<file path="src/rtl/fetch_unit_if.sv">
// rtl/fetch_unit_if.sv - fetch stage bus: instruction-memory port, redirect input, decode handshake, fault report
//
// Signals (directions as seen from the fetch unit, modport master):
//   imem_rd_addr   out  byte address of the fetch request
//   imem_rd_en     out  fetch request this cycle (memory always accepts)
//   imem_rd_data   in   word for the request issued in the previous cycle
//   redirect_valid in   load a new PC this cycle
//   redirect_pc    in   redirect target
//   instr_valid    out  FIFO head valid
//   instr_ready    in   decode accepts the head
//   instr          out  head instruction word
//   instr_pc       out  PC of the head instruction
//   fault_valid    out  misaligned-redirect fault pending
//   fault_pc       out  offending redirect target
// The slave modport is the memory/decode/branch side.
interface fetch_unit_if #(
    parameter int XLEN = 32
);
    logic [XLEN-1:0] imem_rd_addr;
    logic            imem_rd_en;
    logic [XLEN-1:0] imem_rd_data;
    logic            redirect_valid;
    logic [XLEN-1:0] redirect_pc;
    logic            instr_valid;
    logic            instr_ready;
    logic [XLEN-1:0] instr;
    logic [XLEN-1:0] instr_pc;
    logic            fault_valid;
    logic [XLEN-1:0] fault_pc;

    modport master (
        output imem_rd_addr, imem_rd_en,
        input  imem_rd_data,
        input  redirect_valid, redirect_pc,
        output instr_valid,
        input  instr_ready,
        output instr, instr_pc, fault_valid, fault_pc
    );

    modport slave (
        input  imem_rd_addr, imem_rd_en,
        output imem_rd_data,
        output redirect_valid, redirect_pc,
        input  instr_valid,
        output instr_ready,
        input  instr, instr_pc, fault_valid, fault_pc
    );
endinterface

</file>
<file path="src/rtl/fetch_unit.sv">
// rtl/fetch_unit.sv - instruction fetch stage: PC, 1-cycle imem fetch, instruction FIFO, redirect/fault handling
//
// Ports:
//   clk      clock, all state updates on posedge
//   cpu_rst  asynchronous active-high reset
//   bus      fetch_unit_if.master (imem port, redirect, decode handshake, fault report)
// Parameters:
//   XLEN     data/address width
//   RESET_PC PC loaded on reset
//   QDEPTH   instruction FIFO entries (power of two, >= 2)
module fetch_unit #(
    parameter int              XLEN     = 32,
    parameter logic [XLEN-1:0] RESET_PC = '0,
    parameter int              QDEPTH   = 4
) (
    input  logic          clk,
    input  logic          cpu_rst,
    fetch_unit_if.master  bus
);
    localparam int PW = $clog2(QDEPTH);
    localparam int CW = PW + 1;

    localparam logic [0:0] ST_RUN   = 1'b0;
    localparam logic [0:0] ST_FAULT = 1'b1;

    logic [0:0]      state;
    logic [XLEN-1:0] pc;
    logic [XLEN-1:0] inflight_pc;
    logic            inflight;
    logic [CW-1:0]   count;
    logic [PW-1:0]   rd_ptr;
    logic [PW-1:0]   wr_ptr;
    logic [XLEN-1:0] q_data [QDEPTH];
    logic [XLEN-1:0] q_pc   [QDEPTH];
    logic            fault_valid_r;
    logic [XLEN-1:0] fault_pc_r;

    logic            issue;
    logic            push;
    logic            pop;
    logic            head_valid;
    logic [CW:0]     occupancy;

    // Credit check counts the in-flight fetch as already occupying a slot,
    // so a returning word always finds room in the FIFO.
    assign occupancy  = {1'b0, count} + {{CW{1'b0}}, inflight};
    assign issue      = !cpu_rst && (state == ST_RUN) && !bus.redirect_valid
                        && (occupancy < (CW+1)'(QDEPTH));
    assign head_valid = (state == ST_RUN) && (count != '0);
    assign push       = inflight && !bus.redirect_valid;
    assign pop        = head_valid && bus.instr_ready;

    assign bus.imem_rd_en   = issue;
    assign bus.imem_rd_addr = pc;
    assign bus.instr_valid  = head_valid;
    assign bus.instr        = q_data[rd_ptr];
    assign bus.instr_pc     = q_pc[rd_ptr];
    assign bus.fault_valid  = fault_valid_r;
    assign bus.fault_pc     = fault_pc_r;

    always_ff @(posedge clk or posedge cpu_rst) begin
        if (cpu_rst) begin
            state         <= ST_RUN;
            pc            <= RESET_PC;
            inflight_pc   <= '0;
            inflight      <= 1'b0;
            count         <= '0;
            rd_ptr        <= '0;
            wr_ptr        <= '0;
            fault_valid_r <= 1'b0;
            fault_pc_r    <= '0;
            for (int i = 0; i < QDEPTH; i++) begin
                q_data[i] <= '0;
                q_pc[i]   <= '0;
            end
        end else if (bus.redirect_valid) begin
            // Redirect wins over everything: flush queue, drop the word
            // returning this cycle, no issue this cycle.
            count    <= '0;
            rd_ptr   <= '0;
            wr_ptr   <= '0;
            inflight <= 1'b0;
            if (bus.redirect_pc[1:0] == 2'b00) begin
                pc            <= bus.redirect_pc;
                state         <= ST_RUN;
                fault_valid_r <= 1'b0;
            end else begin
                state         <= ST_FAULT;
                fault_valid_r <= 1'b1;
                fault_pc_r    <= bus.redirect_pc;
            end
        end else begin
            inflight <= issue;
            if (issue) begin
                pc          <= pc + XLEN'(4);
                inflight_pc <= pc;
            end
            if (push) begin
                q_data[wr_ptr] <= bus.imem_rd_data;
                q_pc[wr_ptr]   <= inflight_pc;
                wr_ptr         <= wr_ptr + PW'(1);
            end
            if (pop) begin
                rd_ptr <= rd_ptr + PW'(1);
            end
            case ({push, pop})
                2'b10:   count <= count + CW'(1);
                2'b01:   count <= count - CW'(1);
                default: count <= count;
            endcase
        end
    end
endmodule

</file>
<file path="src/flat_wrapper.sv">
// flat-port wrapper written by rule: the top's interface ports become plain ports
module fetch_unit_flat 
#(
    parameter int              XLEN     = 32,
    parameter logic [XLEN-1:0] RESET_PC = '0,
    parameter int              QDEPTH   = 4
)
  (clk, cpu_rst, bus_imem_rd_addr, bus_imem_rd_en, bus_imem_rd_data, bus_redirect_valid, bus_redirect_pc, bus_instr_valid, bus_instr_ready, bus_instr, bus_instr_pc, bus_fault_valid, bus_fault_pc);
  fetch_unit_if #(.XLEN(XLEN)) bus_i ();
  input  logic clk;
  input  logic cpu_rst;
  output wire logic [$bits(bus_i.imem_rd_addr)-1:0] bus_imem_rd_addr;
  output wire logic [$bits(bus_i.imem_rd_en)-1:0] bus_imem_rd_en;
  input wire logic [$bits(bus_i.imem_rd_data)-1:0] bus_imem_rd_data;
  input wire logic [$bits(bus_i.redirect_valid)-1:0] bus_redirect_valid;
  input wire logic [$bits(bus_i.redirect_pc)-1:0] bus_redirect_pc;
  output wire logic [$bits(bus_i.instr_valid)-1:0] bus_instr_valid;
  input wire logic [$bits(bus_i.instr_ready)-1:0] bus_instr_ready;
  output wire logic [$bits(bus_i.instr)-1:0] bus_instr;
  output wire logic [$bits(bus_i.instr_pc)-1:0] bus_instr_pc;
  output wire logic [$bits(bus_i.fault_valid)-1:0] bus_fault_valid;
  output wire logic [$bits(bus_i.fault_pc)-1:0] bus_fault_pc;
  assign bus_imem_rd_addr = bus_i.imem_rd_addr;
  assign bus_imem_rd_en = bus_i.imem_rd_en;
  assign bus_i.imem_rd_data = bus_imem_rd_data;
  assign bus_i.redirect_valid = bus_redirect_valid;
  assign bus_i.redirect_pc = bus_redirect_pc;
  assign bus_instr_valid = bus_i.instr_valid;
  assign bus_i.instr_ready = bus_instr_ready;
  assign bus_instr = bus_i.instr;
  assign bus_instr_pc = bus_i.instr_pc;
  assign bus_fault_valid = bus_i.fault_valid;
  assign bus_fault_pc = bus_i.fault_pc;
  fetch_unit #(.XLEN(XLEN), .RESET_PC(RESET_PC), .QDEPTH(QDEPTH)) u_core (.clk(clk), .cpu_rst(cpu_rst), .bus(bus_i));
endmodule
</file>
<file path="config.mk">
export PLATFORM = asap7
export DESIGN_NAME = fetch_unit_flat
export DESIGN_NICKNAME = d
export VERILOG_FILES = /design/src/rtl/fetch_unit_if.sv /design/src/rtl/fetch_unit.sv /design/src/flat_wrapper.sv
export SDC_FILE = /design/constraint.sdc
export NUM_CORES = 1
export LEC_CHECK = 0
export BUFFER_PORTS_ARGS = -buffer_cell BUFx2_ASAP7_75t_R
export CORE_MARGIN = 2
export CORE_UTILIZATION = 60
export CORNER = BC
export CTS_BUF_LIST = BUFx8_ASAP7_75t_R
export DETAILED_ROUTE_END_ITERATION = 8
export HOLD_SLACK_MARGIN = 10.0
export PLACE_DENSITY = 0.82
export SLEW_MARGIN = 10
export SYNTH_ARGS = -nofsm -noshare
export SYNTH_HDL_FRONTEND = slang
export SYNTH_SLANG_ARGS = --single-unit
export TNS_END_PERCENT = 50
</file>
<file path="constraint.sdc">
# times in ps, capacitances in fF
create_clock -name clk -period 840 [get_ports clk]
set_input_delay 42 -clock clk [delete_from_list [all_inputs] [get_ports clk]]
set_output_delay 42 -clock clk [all_outputs]
set_load 10 [all_outputs]
</file>
==> flow_summary.yaml, run 1 <==
status:
  outcome: "completed"
synth:
  synthesis.area_sq_um: 268
  synth_fa_ha_area_frac: 0
  ys_seq_area_frac: 0.510
  yosys-top-cells-area: "DFFASRHQNx1 (51%), OA21x2 (11%), NAND2x1 (8.5%)"
  synth-main-ff-cell: "DFFASRHQNx1"
  yosysTopAreaCellShare: 0.510
  syn_area_per_cell_sq_um: 0.145
  synth_cell_type_count: 32
  syn_inst: 1853
  async_flop_share: 1.00
  ys_ff_latch: 361
  synth-compound-area-share: 0.239
  synth.largest_area_cell: "DFFASRHQNx1"
  synth_comb_area_leader: "compound AO/OA/AOI/OAI gates"
  synth_warnings: 1
  synth-xor-area-share: 0.00359
  yosys.area_share.simple: 0.175
timing:
  slew_violations: 0
  tightestPinTransition_ps: 244
  rsz0062_at_grt: "false"
  fmax_mhz: 2120
  slew_headroom: 0.236
  fin_crit_sh: 0.562
  hold_viol: 0
  setup-tns-final_ps: 0
  setup_violations: 0
  period_minus_slack_ps: 472
  holdWs_ps: 10.7
  skew_ps: 4.18
routing:
  drc: 0
  vias: 19200
  drtIter0Drc: 443
  first_pass_iters: 5
  wl_mm: 5.92
  postRouteAntennaNets: 0
  wl_per_cell_microns: 2.24
  viasPerCell: 7.26
finish:
  drive_above_1_share: 0.359
  antenna_cells: 0
  area_growth_pct: 17.4
  nets: 2531
clock_network:
  cts_inserted_buffers: 42
  tritoncts: "done"
  htreeDepth: 2
  clk_pin_slew_ps: 11
  root_buffer: "BUFx8"
  clockBufferDepth: 3
  ctsResizeCount: 0
  cts_num_sinks: 361
  clock_latency_ps: 64
setup_path:
  endpoint_kind: "output port"
  required_ps: 798
  crit_fanout: 65
  crit_top_cell: "BUFx3"
  r2r_start: "u_core.inflight"
  cp.arrival_ps: 430
  r2r_end: "u_core.q_data[89]"
  worstPathCellList: "BUFx3 -> INVx1 -> BUFx3 -> OA211x2 -> AO21x1 -> BUFx2"
  rrSetupSlack_ps: 438
  worstSetupPathType: "flip-flop to output port"
  start_kind: "flip-flop"
  slowest_delay_ps: 88
  cp_num_buf_inv: 4
  slowest_stage: "INVx1"
  ff2ff_path_depth: 6
  critPathTopFamily: "buffers and inverters"
job:
  drv_cap: 0
die:
  die_w_microns: 25.1
  die_area_sq_um: 632
  rows: 77
  die_h_microns: 25.1
  io_pins: 199
  coreArea_sq_um: 438
  start_util: 0.612
grt:
  grt_overflow_total: 0
  grt_pass1_wl_mm: 9.39
  grt.total_usage: 0.111
  grt_max_degree: 275
  grt_pass1_vias: 17600
pwr:
  ir_worst_vdd_uv: 3070
  p_total_mw: 1.91
  power_density_mw_per_mm2: 6070
  leakage_nw: 160
place:
  portBuffers: 198
  gp_congestion: 0.577
  dp_hpwl_mm: 3.74
min_path:
  holdCritPathClass: "input port to asynchronous set/reset pin"
## where the power goes
group          total, mW  switching (mW)  internal (mW)
Combinational      0.646           0.396          0.250
Clock              0.495           0.226          0.269
Sequential         0.772          0.0811          0.690
Total               1.91           0.703           1.21
## state kept, by name, indices dropped and copies added (netlist names)
name and flops:
u_core.q_data 128, u_core.rd_ptr 2, u_core.inflight_pc 32, u_core.count 3, u_core.bus.imem_rd_addr 32, u_core.state 1, u_core.q_pc 128, u_core.bus.fault_pc 32
u_core.wr_ptr 2, u_core.inflight 1
## routing by layer
layer  vias up  wire length, microns  GRT usage
M5           0                   166     0.0233
M1        6947                     -          -
M2       10500                  1950      0.262
M4         173                   883     0.0350
M3        1557                  2920      0.224
M7           -                     0          0
M6           0                     0          0
## layout make-up
cell class | instances | area (sq um)
Tap cell | 154 | 4.49
Tie cell | 361 | 15.8
Clock inverter | 22 | 1.02
Multi-Input combinational cell | 1147 | 112
Sequential cell | 361 | 137
Inverter | 207 | 9.08
Clock buffer | 49 | 8.57
Timing Repair Buffer | 343 | 26.7
Fill cell | 2158 | 123
## cells in the final DEF (no fill, tap or decap), drive strengths merged
cell type	synthesis	final
BUF	137	392
DFFASRHQN	361	361
TIEHI	1	361
OA21	276	276
NAND2	262	262
INV	207	229
AO21	152	152
AND2	77	77
NOR2	77	77
AOI21	69	69
OA211	69	69
OR3	45	45
OR2	43	43
OAI21	13	13
OA222	13	13
OR4	12	12
AO222	7	7
AND3	7	7
XNOR2	4	4
AO221	4	4
OR5	4	4
NOR3	2	2
AO22	2	2
AOI211	2	2
OAI22	2	2
XOR2	2	2
AND5	1	1
AND4	1	1
OA22	1	1
## synth_stat cells, drive strengths merged (7+ instances only)
| cell type | n |
|---|---|
| DFFASRHQN | 361 |
| OA21 | 276 |
| NAND2 | 262 |
| INV | 207 |
| AO21 | 152 |
| BUF | 137 |
| AND2 | 77 |
| NOR2 | 77 |
| AOI21 | 69 |
| OA211 | 69 |
| OR3 | 45 |
| OR2 | 43 |
| OA222 | 13 |
| OAI21 | 13 |
| OR4 | 12 |
| AND3 | 7 |
| AO222 | 7 |
## worst max-delay path by stage
stage          slack [ps]                     endpoint  depth (start not counted)          startpoint
3_3_place_gp          408  u_core.bus.imem_rd_addr[29]                          6  bus_redirect_valid
2_1_floorplan         106       u_core.bus.fault_pc[0]                          1             cpu_rst
6_report              368             bus_instr_pc[18]                          6    u_core.rd_ptr[1]
4_1_cts               379             bus_instr_pc[17]                          6    u_core.rd_ptr[1]
3_5_place_dp          405  u_core.bus.imem_rd_addr[29]                          6  bus_redirect_valid
5_1_grt               354             bus_instr_pc[17]                          6    u_core.rd_ptr[1]
## worst reg2reg max path, stage delays in order (launching register included)
cell and delay, ps:
DFFASRHQNx1 76, OR3x1 37, BUFx3 29, OR2x2 63
BUFx6f 51, NAND2x1 108, OA21x2 20
## per-stage QoR
| stage | worst slack, ps | util | std cells | cell area [sq um] |
|---|---|---|---|---|
| 3_5_place_dp | 405 | 0.673 | 2441 | 295 |
| 5_1_grt | 354 | 0.719 | 2644 | 315 |
| 6_report | 368 | 0.719 | 2644 | 315 |
| 3_3_place_gp | 408 | 0.673 | 2441 | 295 |
| 4_1_cts | 379 | 0.716 | 2640 | 313 |
| 2_1_floorplan | 106 | - | 2213 | 284 |
## timing repair
item,in CTS,in global routing
hold endpoints to repair,188,38
setup buffers,0,0
hold buffers,128,1
## cells by family after synthesis
group	count (synthesis)
DFF	361
other	1
xor gates and xnor gates	6
buffers and inverters	344
and+or+nand+nor	531
AOI/OAI and AO/OA	610
No activity file was read; power rests on OpenSTA's default activity.
==> run 2: changes to the inputs <==
- ABC_AREA: not set -> 1
- CORE_UTILIZATION: 60 -> 55
- PLACE_DENSITY: 0.82 -> 0.8
- clock period: 840 -> 410 ps (I/O delays scaled with it)
==> run 2 against run 1 <==
Combinational power rose to 3.5 times the previous value. Power rose to 2.7 times the previous value. Routed wire length is 0.96% higher. Critical path depth stayed put. Die area is 6.8% higher. Sequential power increased by 150%. Non-clock buffer count is 174 higher. Synthesized cell count fell by 1.6%. Via count grew 1.8%. Register-to-register slack worse by 320 ps. Clock-buffer cell count is 1 lower. Core utilization fell by 3.5 points.
==> flow_summary.yaml, run 2 <==
timing:
  skew_ps: 6.42
  fin_crit_sh: 0.849
  setup_violations: 0
  slew_headroom: 0.179
  tightestPinTransition_ps: 263
  hold_viol: 0
  setup-tns-final_ps: 0
  rsz0062_at_grt: "false"
  holdWs_ps: 0.400
  slew_violations: 0
  worst_slack_ps: 61.9
  fmax_mhz: 2870
  period_minus_slack_ps: 348
place:
  dp_hpwl_mm: 3.72
  portBuffers: 198
  place_ws_ps: 109
  placed_cell_area_sq_um: 293
  gp_congestion: 0.553
  dp.cells: 2436
setup_path:
  slowest_delay_ps: 59
  cp.arrival_ps: 328
  critPathTopFamily: "buffers and inverters"
  crit_fanout: 52
  rrSetupSlack_ps: 121
  crit_top_cell: "AO21x1"
  cp_num_buf_inv: 3
  endpoint_kind: "output port"
  slowest_stage: "BUFx3"
  start_kind: "flip-flop"
  worstPathCellList: "INVx3 -> BUFx3 -> AO21x1 -> AO21x1 -> NAND2x1 -> BUFx2"
  worstSetupPathType: "flip-flop to output port"
  required_ps: 390
synth:
  async_flop_share: 1.00
  syn_inst: 1823
  ys_seq_area_frac: 0.515
  synth.top_cells.by_count: "AO21x1 (417), DFFASRHQNx1 (361), NAND2x1 (279)"
  syn_area_per_cell_sq_um: 0.146
  synth-main-ff-cell: "DFFASRHQNx1"
  yosysTopAreaCellShare: 0.515
  synth_cell_type_count: 31
  synthesis.area_sq_um: 266
  synth.most_common_cell: "AO21x1"
  ys_ff_latch: 361
  synth_warnings: 1
  yosys-top-cells-area: "DFFASRHQNx1 (51%), AO21x1 (14%), NAND2x1 (9.2%)"
  synth.largest_area_cell: "DFFASRHQNx1"
routing:
  drc: 0
  postRouteAntennaNets: 0
  viasPerCell: 6.99
  wl_m3_mm: 2.88
  drtIter0Drc: 423
  first_pass_iters: 4
  vias: 19500
  wl_m2_mm: 2.08
  wl_mm: 5.98
  wl_per_cell_microns: 2.14
  top_layer: "M5"
  wl_m4_microns: 875
pwr:
  clock_power_share: 0.195
  p_int_mw: 3.05
  switchingPower_mw: 2.08
  power_density_mw_per_mm2: 15800
  seq_power_share: 0.370
  power_frac_comb: 0.435
  leakage_nw: 163
  p_sw_frac: 0.406
  ir_worst_vdd_uv: 9260
  p_total_mw: 5.13
finish:
  finish.instance_area_sq_um: 324
  area_growth_pct: 21.9
  nets: 2683
  reg_top3: "u_core.q_data (128), u_core.q_pc (128)"
  fin_util: 0.684
  final_cell_count_no_fill: 2796
  drive_above_1_share: 0.307
  antenna_cells: 0
  layout_common_cells: "BUFx2 (492), AO21x1 (417), DFFASRHQNx1 (361), TIEHIx1 (361), NAND2x1 (279)"
  final_common_cell: "BUFx2"
die:
  rows: 80
  die_h_microns: 26.0
  die_w_microns: 26.0
  coreArea_sq_um: 474
  die_area_sq_um: 675
  io_pins: 199
  start_util: 0.561
min_path:
  holdCritPathClass: "input port to asynchronous set/reset pin"
status:
  outcome: "completed"
clock_network:
  cts_num_sinks: 361
  tritoncts: "done"
  clockBufferDepth: 3
  cts_inserted_buffers: 43
  htreeDepth: 2
  clock_latency_ps: 68
  root_buffer: "BUFx8"
  clk_pin_slew_ps: 12
  ctsResizeCount: 0
grt:
  grt_pass1_wl_mm: 9.53
  grt_max_degree: 129
  grt_overflow_total: 0
  grt.total_usage: 0.106
  grt_pass1_vias: 18100
job:
  drv_cap: 0
run 2: changes by cell type after synthesis, moves of 22 or more:
cell,before,now
AND2x2,77,22
AO21x1,152,417
AOI21x1,69,20
AOI22x1,0,22
BUFx2,133,90
BUFx3,3,29
INVx1,207,119
NOR2x1,77,167
OA211x2,69,0
OA21x2,276,177
OAI21x1,13,41
OR2x2,43,14
OR3x1,45,0
run 2: cell type report:
| class | instances | area [sq um] |
|---|---|---|
| multi-input cells | 1205 | 113 |
| well taps | 160 | 4.67 |
| clock inverters | 18 | 0.889 |
| flip-flops and latches | 361 | 137 |
| fillers | 2352 | 150 |
| clock buffers | 48 | 8.40 |
| inverters | 126 | 5.76 |
| repair buffers | 517 | 38.6 |
| tie cells | 361 | 15.8 |
run 2: path summary, 6_finish.rpt:
kind / startpoint / to / cells after the start
setup / recovery: u_core.rd_ptr[0] / bus_instr_pc[5] / 6
hold / removal: cpu_rst / u_core.inflight / 5
setup reg to reg: u_core.inflight / u_core.q_data[102] / 6
hold reg to reg: u_core.bus.imem_rd_addr[1] / u_core.bus.imem_rd_addr[1] / 1
max in group asynchronous: cpu_rst / u_core.q_data[48] / 6
min in group clk: bus_instr_ready / u_core.count[0] / 7
run 2: metal layers:
layer  GRT usage  up-vias
M7             0        -
M6             0        0
M5        0.0196        0
M4        0.0404      154
M3         0.211     1418
M2         0.248    10800
M1             -     7198
run 2: what timing repair did:
item                                   4_1_cts  5_1_grt
hold buffers                               294        0
setup buffers                                0        0
endpoints found under the hold margin      320        0
run 2: power groups by stage:
stage | registers [mW] | logic (mW) | clock network (mW)
after floorplan | 1.89 | 1.81 | 0
after global placement | 1.91 | 2.11 | 0
after detailed placement | 1.92 | 2.13 | 0
after CTS | 1.89 | 2.23 | 1.01
after global routing | 1.91 | 2.32 | 1.05
final | 1.90 | 2.23 | 1.00
run 2: worst reg2reg max path, stage delays in order, from the launching register on:
cell	delay, ps
DFFASRHQNx1	44
INVx1	17
NAND2x2	23
NOR2x2	31
NAND2x2	44
BUFx6f	34
OA21x2	78
run 2: cells by family after synthesis:
group                     after synthesis  synth area share
AOI/OAI and AO/OA                     684             0.248
xor gates and xnor gates                2           0.00121
buffers and inverters                 256            0.0606
DFF                                   361             0.515
other                                   1          0.000165
and+or+nand+nor                       519             0.175
==> run 3: changes to the inputs <==
- CORE_UTILIZATION: 55 -> 60
- PLACE_DENSITY: 0.8 -> 0.82
- clock period: 410 -> 330 ps (I/O delays scaled with it)
==> run 3 against run 2 <==
First-iteration DRC count up 14%. Largest power group unchanged. Final cell count increased by 0.54%. Sequential share of layout area is 0.36 points lower. Die area is 7.1% lower. Critical path depth down 1. Routed wire length increased by 2.5%.
==> flow_summary.yaml, run 3 (synthesis gave the netlist of run 2 again) <==
die:
  start_util: 0.610
  rows: 77
  die_area_sq_um: 627
  coreArea_sq_um: 436
  die_h_microns: 25.0
  die_w_microns: 25.0
  io_pins: 199
clock_network:
  htreeDepth: 2
  cts_inserted_buffers: 41
  root_buffer: "BUFx8"
  tritoncts: "done"
  cts_num_sinks: 361
  clk_pin_slew_ps: 12
  cts_setup_buffers: 0
  clockBufferDepth: 3
  clock_latency_ps: 64
timing:
  skew_ps: 3.38
  fin_crit_sh: 0.926
  period_minus_slack_ps: 306
  holdWs_ps: 14.3
  setup_violations: 0
  setup-tns-final_ps: 0
  slew_violations: 0
  fmax_mhz: 3270
  hold_viol: 0
  worst_slack_ps: 24.3
  rsz0062_at_grt: "false"
  slew_headroom: 0.282
  tightestPinTransition_ps: 230
finish:
  fin_util: 0.750
  final_common_cell: "BUFx2"
  area_growth_pct: 22.9
  nFillCells: 2071
  drive_above_1_share: 0.313
  finish.instance_area_sq_um: 327
  nets: 2697
  layout_common_cells: "BUFx2 (499), AO21x1 (417), DFFASRHQNx1 (361), TIEHIx1 (361), NAND2x1 (279)"
  final_cell_count_no_fill: 2811
  antenna_cells: 0
  reg_top3: "u_core.q_data (128), u_core.q_pc (128)"
grt:
  grt_pass1_vias: 18100
  grt_overflow_total: 0
  grt_pass1_wl_mm: 9.70
  grt_util_m2: 0.269
  groute.layer.m3.usage: 0.242
  grt.total_usage: 0.116
  grtUsagem4: 0.0398
  grt-busiest-layer: "M2"
  grt_max_degree: 131
place:
  placed_cell_area_sq_um: 294
  gp_congestion: 0.568
  dp_hpwl_mm: 3.79
  portBuffers: 198
  dp.cells: 2439
  place_ws_ps: 78.9
status:
  outcome: "completed"
setup_path:
  cp.arrival_ps: 289
  r2r_start: "u_core.inflight"
  worstSetupPathType: "flip-flop to output port"
  cp-startpoint: "u_core.rd_ptr[1]"
  required_ps: 314
  start_kind: "flip-flop"
  endpoint_kind: "output port"
  crit_fanout: 64
routing:
  vias: 19900
  first_pass_iters: 4
  wl_per_cell_microns: 2.18
  postRouteAntennaNets: 0
  wl_mm: 6.13
  drtIter0Drc: 481
  viasPerCell: 7.07
  drc: 0
pwr:
  power_density_mw_per_mm2: 19800
  leakage_nw: 167
  p_total_mw: 6.48
  ir_worst_vdd_uv: 8430
min_path:
  holdCritPathClass: "input port to flip-flop"
  hp-start: "bus_redirect_pc[1]"
job:
  drv_cap: 0
## run 3: changes by cell type in the layout (fill, tap and decap cells not counted), sizes merged
| cell | delta |
|---|---|
| INV | -2 |
| BUF | +23 |
## run 3: timing repair
| item | CTS | global route |
|---|---|---|
| hold buffers | 301 | 0 |
| endpoints found under the hold margin | 341 | 0 |
| gates resized for setup | 0 | 0 |
## run 3: worst paths after layout
kind                                              end  depth (start not counted)  slack, ps
setup / recovery                        bus_instr[13]                          5         24
hold / removal             u_core.bus.imem_rd_addr[1]                          6         14
hold reg to reg            u_core.bus.imem_rd_addr[1]                          1         42
max in group asynchronous  u_core.bus.imem_rd_addr[7]                          6        197
min in group asynchronous              u_core.q_pc[3]                          5         15
setup reg to reg                   u_core.q_data[107]                          7         54
## run 3: routing by layer
layer  part of all wire  wire (microns)  vias to the layer above
M4                 0.15             890                      158
M3                 0.51            3100                     1593
M1                    -               -                     7233
M6                    0               0                        0
M2                 0.33            2000                    10900
M7                    0               0                        -
M5                0.023             138                        0
## run 3: critical path, cell delays in order, from the launching register on
cell         delay (ps)
DFFASRHQNx1          46
BUFx3                47
AO21x1               34
AO21x1               17
NAND2x1              10
BUFx2                27
## run 3: cell type report
class	count	area [sq um]	share of cell area
Sequential cell	361	137	0.419
Multi-Input combinational cell	1205	113	0.346
Timing Repair Buffer	533	40.5	0.124
Tie cell	361	15.8	0.0483
Clock buffer	55	9.62	0.0295
Inverter	126	5.79	0.0177
Tap cell	154	4.49	0.0137
Clock inverter	16	0.758	0.00232
## run 3: report_power, final
group | internal, mW | switching (mW) | leakage, nW | total (mW)
registers | 2.02 | 0.335 | 44.1 | 2.36
logic | 1.09 | 1.69 | 114 | 2.78
clock network | 0.760 | 0.581 | 8.70 | 1.34
total | 3.88 | 2.60 | 167 | 6.48
